$ cat src/rtl/rom_accum.sv
// Scan sequencer for the 8x4 ROM: walks every address once per start request,
// accumulating the sum of all entries and the first-occurring maximum.
module rom_accum #(
    parameter int ADDR_W = 3,
    parameter int DATA_W = 4
) (
    input  logic                     clk,
    input  logic                     rst_n,
    input  logic                     start,
    input  logic                     hold,
    output logic [ADDR_W-1:0]        ROM_addr,
    input  logic [DATA_W-1:0]        ROM_data,
    output logic                     busy,
    output logic                     done,
    output logic [DATA_W+ADDR_W-1:0] sum,
    output logic [DATA_W-1:0]        max_val,
    output logic [ADDR_W-1:0]        max_addr
);

    typedef enum logic [1:0] {
        IDLE = 2'd0,
        SCAN = 2'd1,
        DONE = 2'd2
    } state_t;

    localparam logic [ADDR_W-1:0] LAST_ADDR = '1;

    state_t state;
    state_t state_next;

    logic step;

    // A scan cycle only advances when not paused.
    assign step = (state == SCAN) && !hold;

    // NOTE: sequential state uses non-blocking assignments so every register
    // samples pre-edge values, independent of statement order.
    always_ff @(posedge clk or negedge rst_n) begin
        if (!rst_n) begin
            state <= IDLE;
        end else begin
            state <= state_next;
        end
    end

    // NOTE: state_next gets a default before the case so no path leaves it
    // unassigned, which would otherwise infer a latch.
    always_comb begin
        state_next = state;
        unique case (state)
            IDLE:    if (start) state_next = SCAN;
            SCAN:    if (step && (ROM_addr == LAST_ADDR)) state_next = DONE;
            DONE:    state_next = IDLE;
            default: state_next = IDLE;
        endcase
    end

    always_ff @(posedge clk or negedge rst_n) begin
        if (!rst_n) begin
            ROM_addr <= '0;
            sum      <= '0;
            max_val  <= '0;
            max_addr <= '0;
        end else if ((state == IDLE) && start) begin
            ROM_addr <= '0;
            sum      <= '0;
            max_val  <= '0;
            max_addr <= '0;
        end else if (step) begin
            sum <= sum + {{ADDR_W{1'b0}}, ROM_data};
            // Strict compare keeps the earliest address on ties.
            if (ROM_data > max_val) begin
                max_val  <= ROM_data;
                max_addr <= ROM_addr;
            end
            // The last address wraps naturally back to 0 for the next scan.
            ROM_addr <= ROM_addr + 1'b1;
        end
    end

    assign busy = (state != IDLE);
    assign done = (state == DONE);

endmodule

$ cat config.mk
export PLATFORM = ihp-sg13g2
export DESIGN_NAME = rom_accum
export DESIGN_NICKNAME = d
export VERILOG_FILES = /design/src/rtl/rom_accum.sv
export SDC_FILE = /design/constraint.sdc
export NUM_CORES = 1
export LEC_CHECK = 0
export BUFFER_PORTS_ARGS = -buffer_cell sg13g2_buf_2
export CORE_MARGIN = 24
export CORE_UTILIZATION = 45
export DETAILED_ROUTE_END_ITERATION = 7
export PLACE_DENSITY_LB_ADDON = 0.15
export SLEW_MARGIN = 10
export SYNTH_ARGS = -nofsm -noshare
export SYNTH_HDL_FRONTEND = slang
export SYNTH_SLANG_ARGS = --single-unit
$ cat constraint.sdc
create_clock -name clk -period 1 [get_ports clk]
set_input_delay 0.1 -clock clk [delete_from_list [all_inputs] [get_ports clk]]
set_output_delay 0.1 -clock clk [all_outputs]
set_load 0.05 [all_outputs]
==> results of run 1 <==
-- registers in the layout, summed over array words and instances (netlist names) --
register and count:
sum 7, max_val 4, ROM_addr 3, max_addr 3
state 2
-- cells by family after synthesis --
| family | count (synthesis) | synth area share [%] |
|---|---|---|
| AND/OR/NAND/NOR | 53 | 23.1 |
| AO/OA/AOI/OAI | 23 | 12.2 |
| flip-flops | 19 | 49.5 |
| XOR/XNOR | 9 | 6.94 |
| buffers and inverters | 7 | 3.38 |
| multiplexers | 5 | 4.82 |
-- through the flow --
stage / cell area (µm²) / hold WS (ns)
global placement: 2270 / 0.268
floorplan: 1890 / 0.197
finish: 2410 / 0.107
global route: 2410 / 0.0816
CTS: 2360 / 0.0839
detailed placement: 2270 / 0.268
-- placed cells by master, fill, tap and decap left out, drive strengths merged --
| cell | count |
|---|---|
| nand3 | 5 |
| inv | 5 |
| nand3b | 1 |
| nor2 | 14 |
| xor2 | 5 |
| a21oi | 9 |
| dfrbpq | 19 |
| or2 | 2 |
| nand2b | 4 |
| mux2 | 5 |
| nand2 | 13 |
| buf | 64 |
| xnor2 | 4 |
| and2 | 10 |
| a221oi | 1 |
| o21ai | 10 |
| a21o | 3 |
| nor2b | 3 |
| nor3 | 1 |
-- layer usage --
metal / wire (µm) / part of all wire (%) / up-vias / global-route usage [%]
Metal1: - / - / 524 / -
Metal2: 2240 / 57 / 425 / 12.1
Metal3: 1650 / 42 / 8 / 7.08
Metal4: 37 / 0.94 / 0 / 0
Metal5: 0 / 0 / - / 0
-- worst paths after layout --
path	cells after the start	startpoint	slack, ns	to
worst min-delay path	3	start	0.11	state[0]$_DFFE_PN0P_
max in group asynchronous	2	rst_n	0.61	max_val[0]$_DFFE_PN0P_
worst max register to register	7	sum[0]$_DFFE_PN0P_	-0.09	sum[3]$_DFFE_PN0P_
worst min register to register	1	state[1]$_DFFE_PN0P_	0.31	state[0]$_DFFE_PN0P_
worst max-delay path	7	sum[0]$_DFFE_PN0P_	-0.09	sum[3]$_DFFE_PN0P_
min in group asynchronous	1	rst_n	0.14	sum[1]$_DFFE_PN0P_
-- cell type report --
class	instances	area, µm²
repair buffers	57	470
clock buffers	7	59.9
clock inverters	1	5.44
inverters	4	21.8
multi-input cells	90	914
fillers	217	1480
flip-flops and latches	19	942
-- repair_timing --
action                                  CTS  global route
setup buffers                             3             4
endpoints found under the setup margin   12            15
pin swaps                                 2             8
gates cloned                              0             0
gates resized for setup                   3             6
-- critical path, delay by kind of cell, from the launching register on --
kind | cells | cell delay [ns]
compound gates | 4 | 0.50
xor+xnor | 1 | 0.08
flops | 1 | 0.21
buf+inv | 2 | 0.20
-- report_power, final --
group | switching (mW) | internal, mW
clock network | 0.166 | 0.125
registers | 0.174 | 1.50
logic | 1.06 | 0.674
total | 1.40 | 2.30
==> reports/results.ini, run 1 <==
[yosys]
ys.flop_type = dfrbpq_1
synth_seq_cells = 19
synth_most_common_cell = dfrbpq_1
syn_inst = 116
yosysWarnings = 1
ys_types = 21
synth_common_cells = dfrbpq_1 (19), nor2_1 (14), nand2_1 (13), and2_1 (10), o21ai_1 (10)
ys_seq_area_share_pct = 49.5
syn_nets = 124
netlist_top_cells_area = dfrbpq_1 (49%), nor2_1 (5.4%), nand2_1 (5.0%)
synth_top_area_share_pct = 49.5
yosys.area.top_type = dfrbpq_1
netlist_area_mm2 = 0.00188
syn_avg_cell_area_um2 = 16.2

[drt]
drt_iter0_markers = 48
drt_wl_total_mm = 3.92
num_vias = 957
final_antenna_net_count = 0
drcViolationCount = 0
drtPass1Iterations = 4
via_per_inst = 5.38
post_drt_wl_per_cell_um = 22.0

[worst_setup_path]
path_max_fanout = 3
cp_slowest_cell = dfrbpq_2
required_ns = 1.08
critPathCaptureType = register
path_class = register to register
crit_path_max_incr_delay_ns = 0.21
worstPathCellList = a21oi_1, a221oi_1, buf_2, buf_1, xnor2_1, o21ai_1, a21o_1
crit_arrival_ns = 1.17
start_kind = register

[clock_network]
ctsHoldBuffers = 0
cts_tree = done
clk_pin_slew_ns = 0.06
cts_buffers = 5
htreeDepth = 2
clockRootBuffer = buf_2
clock-sinks = 19
insertion_delay_ns = 0.19
clock_path_buffers = 2

[finish]
final_nets = 185
layoutNonFillerInstCount = 178
antenna_cells = 0
area_growth_pct = 28.3
fin_util_pct = 62.0
drive_gt1_share_pct = 28.1

[power]
leakage_nw = 104
p_total_mw = 3.70
p_per_area_mw_per_mm2 = 1530
worst_ir_drop_vdd_v = 0.0158

[sta]
hold_viol = 0
finalCritPeriodShare_pct = 109
drv_fanout = 0
slew_headroom_pct = 93.2
fmax_mhz = 916
tightest_slew_ns = 0.170
setup_viol = 8
rsz0062_at_grt = true
skew_ns = 0.00776
setup_slack_ns = -0.0915
min_period_ns = 1.09
tns_ns = -0.326
drv_slew = 0

[global_route]
grtUsageTotal_pct = 4.65
antenna_found_initial = 0
grt_overflow_total = 0
grt_pass1_vias = 1009
grt_max_degree = 9
grt_pass1_wl_mm = 6.35

[die]
ios = 27
row_count = 16
die_x_um = 113
taps = 0
die-area_mm2 = 0.0127
core-area_mm2 = 0.00389
die_h_um = 113
initial_core_util_pct = 48.4

[placement]
hpwl_mm = 3.11
place.gp.congestion = 0.504
preCtsSetupSlack_ns = -0.0760
numPortBuffers = 26
dpl.cell_count = 163

[status]
violations = setup timing
status = finished with violations

[flow_run]
drv_cap = 0

[worst_hold_path]
hold_class = input port to register

(Power assumes the default switching activity.)
==> run 2: changes to the inputs <==
REMOVE_ABC_BUFFERS = 1   (was unset)
==> run 2 against run 1 <==
Net effect:
- the run still ends with setup timing unresolved
- setup slack got worse by 0.031 ns
- via count decreased by 1.7%
- critical path type unchanged
- clock skew decreased by 0.0020 ns
- critical path depth increased by 1
- die area unchanged
- largest cell class unchanged
==> reports/results.ini, run 2 (synthesis gave the netlist of run 1 again) <==
[die]
ios = 27  ; unchanged
initial_core_util_pct = 48.4  ; unchanged
core-area_mm2 = 0.00389  ; unchanged
die_x_um = 113  ; unchanged
row_count = 16  ; unchanged
die_h_um = 113  ; unchanged
taps = 0  ; unchanged
die-area_mm2 = 0.0127  ; unchanged

[global_route]
grt_pass1_wl_mm = 6.26  ; -1.5%
grt_overflow_total = 0  ; unchanged
antenna_found_initial = 0  ; unchanged
grt_max_degree = 9  ; unchanged
grt_pass1_vias = 1013  ; +0.40%
grtUsageTotal_pct = 4.62  ; -0.033 points

[finish]
antenna_cells = 0  ; unchanged
layout.cells.most_common = buf_2
final_cell_mix = buf_2 (37), buf_1 (25), dfrbpq_1 (16), nor2_1 (13), nand2_1 (13)
reg_top3 = sum (7), max_val (4)
regMostFlops = sum
drive_gt1_share_pct = 25.0  ; -3.1 points
area_growth_pct = 26.3
layoutNonFillerInstCount = 176  ; -1.1%
final_nets = 185  ; unchanged
largest_reg_flops = 7  ; unchanged

[sta]
finalCritPeriodShare_pct = 112  ; +3.1 points
drv_fanout = 0  ; unchanged
min_period_ns = 1.12  ; +0.0308 ns
tightest_slew_ns = 0.207  ; +0.0370 ns
setup_slack_ns = -0.122  ; -0.0308 ns
hold_viol = 0  ; unchanged
fmax_mhz = 891  ; -2.7%
drv_slew = 0  ; unchanged
skew_ns = 0.00578  ; -0.00198 ns
setup_viol = 9  ; +1
slew_headroom_pct = 91.8  ; -1.5 points
tns_ns = -0.569  ; -0.243 ns
rsz0062_at_grt = true

[worst_hold_path]
hold_class = input port to register
hold_depth = 3  ; unchanged

[clock_network]
clock_path_buffers = 2  ; unchanged
insertion_delay_ns = 0.19  ; about the same
ctsHoldBuffers = 0  ; unchanged
clock-sinks = 19  ; unchanged
cts_buffers = 5  ; unchanged
htreeDepth = 2  ; unchanged
clockRootBuffer = buf_2
cts_tree = done
clk_pin_slew_ns = 0.06  ; about the same

[drt]
drt_iter0_markers = 58  ; +21%
wl_metal2_mm = 2.15  ; -4.2%
drt_wl_total_mm = 3.87  ; -1.5%
drtPass1Iterations = 4  ; unchanged
post_drt_wl_per_cell_um = 22.0  ; -0.33%
wl_metal3_mm = 1.70  ; +3.0%
num_vias = 941  ; -1.7%
drcViolationCount = 0  ; unchanged
via_per_inst = 5.35  ; -0.55%
wl_metal4_um = 24  ; -35%
final_antenna_net_count = 0  ; unchanged

[power]
p_total_mw = 3.65  ; -1.2%
p_per_area_mw_per_mm2 = 1540  ; +0.27%
leakage_nw = 103  ; -1.1%
worst_ir_drop_vdd_v = 0.0125  ; -21%

[status]
violations = setup timing
status = finished with violations

[worst_setup_path]
required_ns = 1.08  ; about the same
critPathCapture = sum[4]$_DFFE_PN0P_
crit_family = compound AO/OA/AOI/OAI gates
crit_path_frequent_cell = nand3_1
cp_num_buf_inv = 2  ; unchanged
start_kind = register
reg2reg_to = sum[4]$_DFFE_PN0P_
cp_slowest_cell = dfrbpq_2
path_class = register to register
timing.rr.start = sum[1]$_DFFE_PN0P_
critPathCaptureType = register
path_max_fanout = 3  ; unchanged
crit_path_start = sum[1]$_DFFE_PN0P_
crit_arrival_ns = 1.20  ; +0.03 ns
r2r_slack_ns = -0.12  ; -0.03 ns
crit_path_max_incr_delay_ns = 0.20  ; about the same
worstPathCellList = nand3_1, a221oi_1, buf_2, a21oi_2, buf_1, nand2b_1, nand3_1, o21ai_1
cp.depth = 8  ; +1
r2r_cells = 8  ; +1

[placement]
dpl.cell_count = 162  ; -0.61%
numPortBuffers = 26  ; unchanged
place.gp.congestion = 0.501  ; -0.52%
hpwl_mm = 3.07  ; -1.3%

[flow_run]
drv_cap = 0  ; unchanged

[run 2: worst reg2reg max path: cells and delay by family (launching register included)]
kind / cells / stage delay, ns
compound gates: 3 / 0.32
buf+inv: 2 / 0.23
flops: 1 / 0.20
simple gates: 3 / 0.28
[run 2: report_power, final]
group | internal (mW) | switching (mW)
clock network | 0.103 | 0.165
logic | 0.671 | 1.06
registers | 1.49 | 0.164
[run 2: how the worst min path moves through the flow]
| stage | startpoint | to | slack, ns |
|---|---|---|---|
| 2_1_floorplan | rst_n | ROM_addr[0]$_DFFE_PN0P_ | 0.20 |
| 3_3_place_gp | state[1]$_DFFE_PN0P_ | state[0]$_DFFE_PN0P_ | 0.27 |
| 3_5_place_dp | state[1]$_DFFE_PN0P_ | state[0]$_DFFE_PN0P_ | 0.28 |
| 4_1_cts | start | state[0]$_DFFE_PN0P_ | 0.10 |
| 5_1_grt | start | state[0]$_DFFE_PN0P_ | 0.07 |
| 6_report | start | state[0]$_DFFE_PN0P_ | 0.10 |
[run 2: layout make-up]
cell class / count / area, µm²
Inverter: 4 / 21.8
Clock buffer: 5 / 45.4
Sequential cell: 19 / 936
Timing Repair Buffer: 57 / 472
Clock inverter: 1 / 5.44
Multi-Input combinational cell: 90 / 896
Fill cell: 230 / 1510
[run 2: metrics by stage]
stage | instance area, µm² | worst slack, ns | util, % | hold slack (ns)
final | 2380 | -0.122 | 61.1 | 0.103
after global routing | 2380 | -0.210 | 61.1 | 0.0713
after CTS | 2350 | -0.127 | 60.3 | 0.100
after detailed placement | 2250 | -0.118 | 57.8 | 0.281
after global placement | 2250 | -0.109 | 57.8 | 0.266
after floorplan | 1840 | -0.273 | - | 0.197
[run 2: what timing repair did]
action / in CTS / in global routing
setup buffers: 5 / 4
gates resized for setup: 4 / 4
pin swaps: 4 / 5
hold endpoints to repair: 0 / 0
cloned: 0 / 0
endpoints found under the setup margin: 11 / 14
[run 2: layer usage]
metal   up-vias  GRT usage [%]  share of wire, %
Metal3        2           7.25                44
Metal1      518              -                 -
Metal2      421           11.8                55
Metal5        -              0                 0
Metal4        0              0              0.62
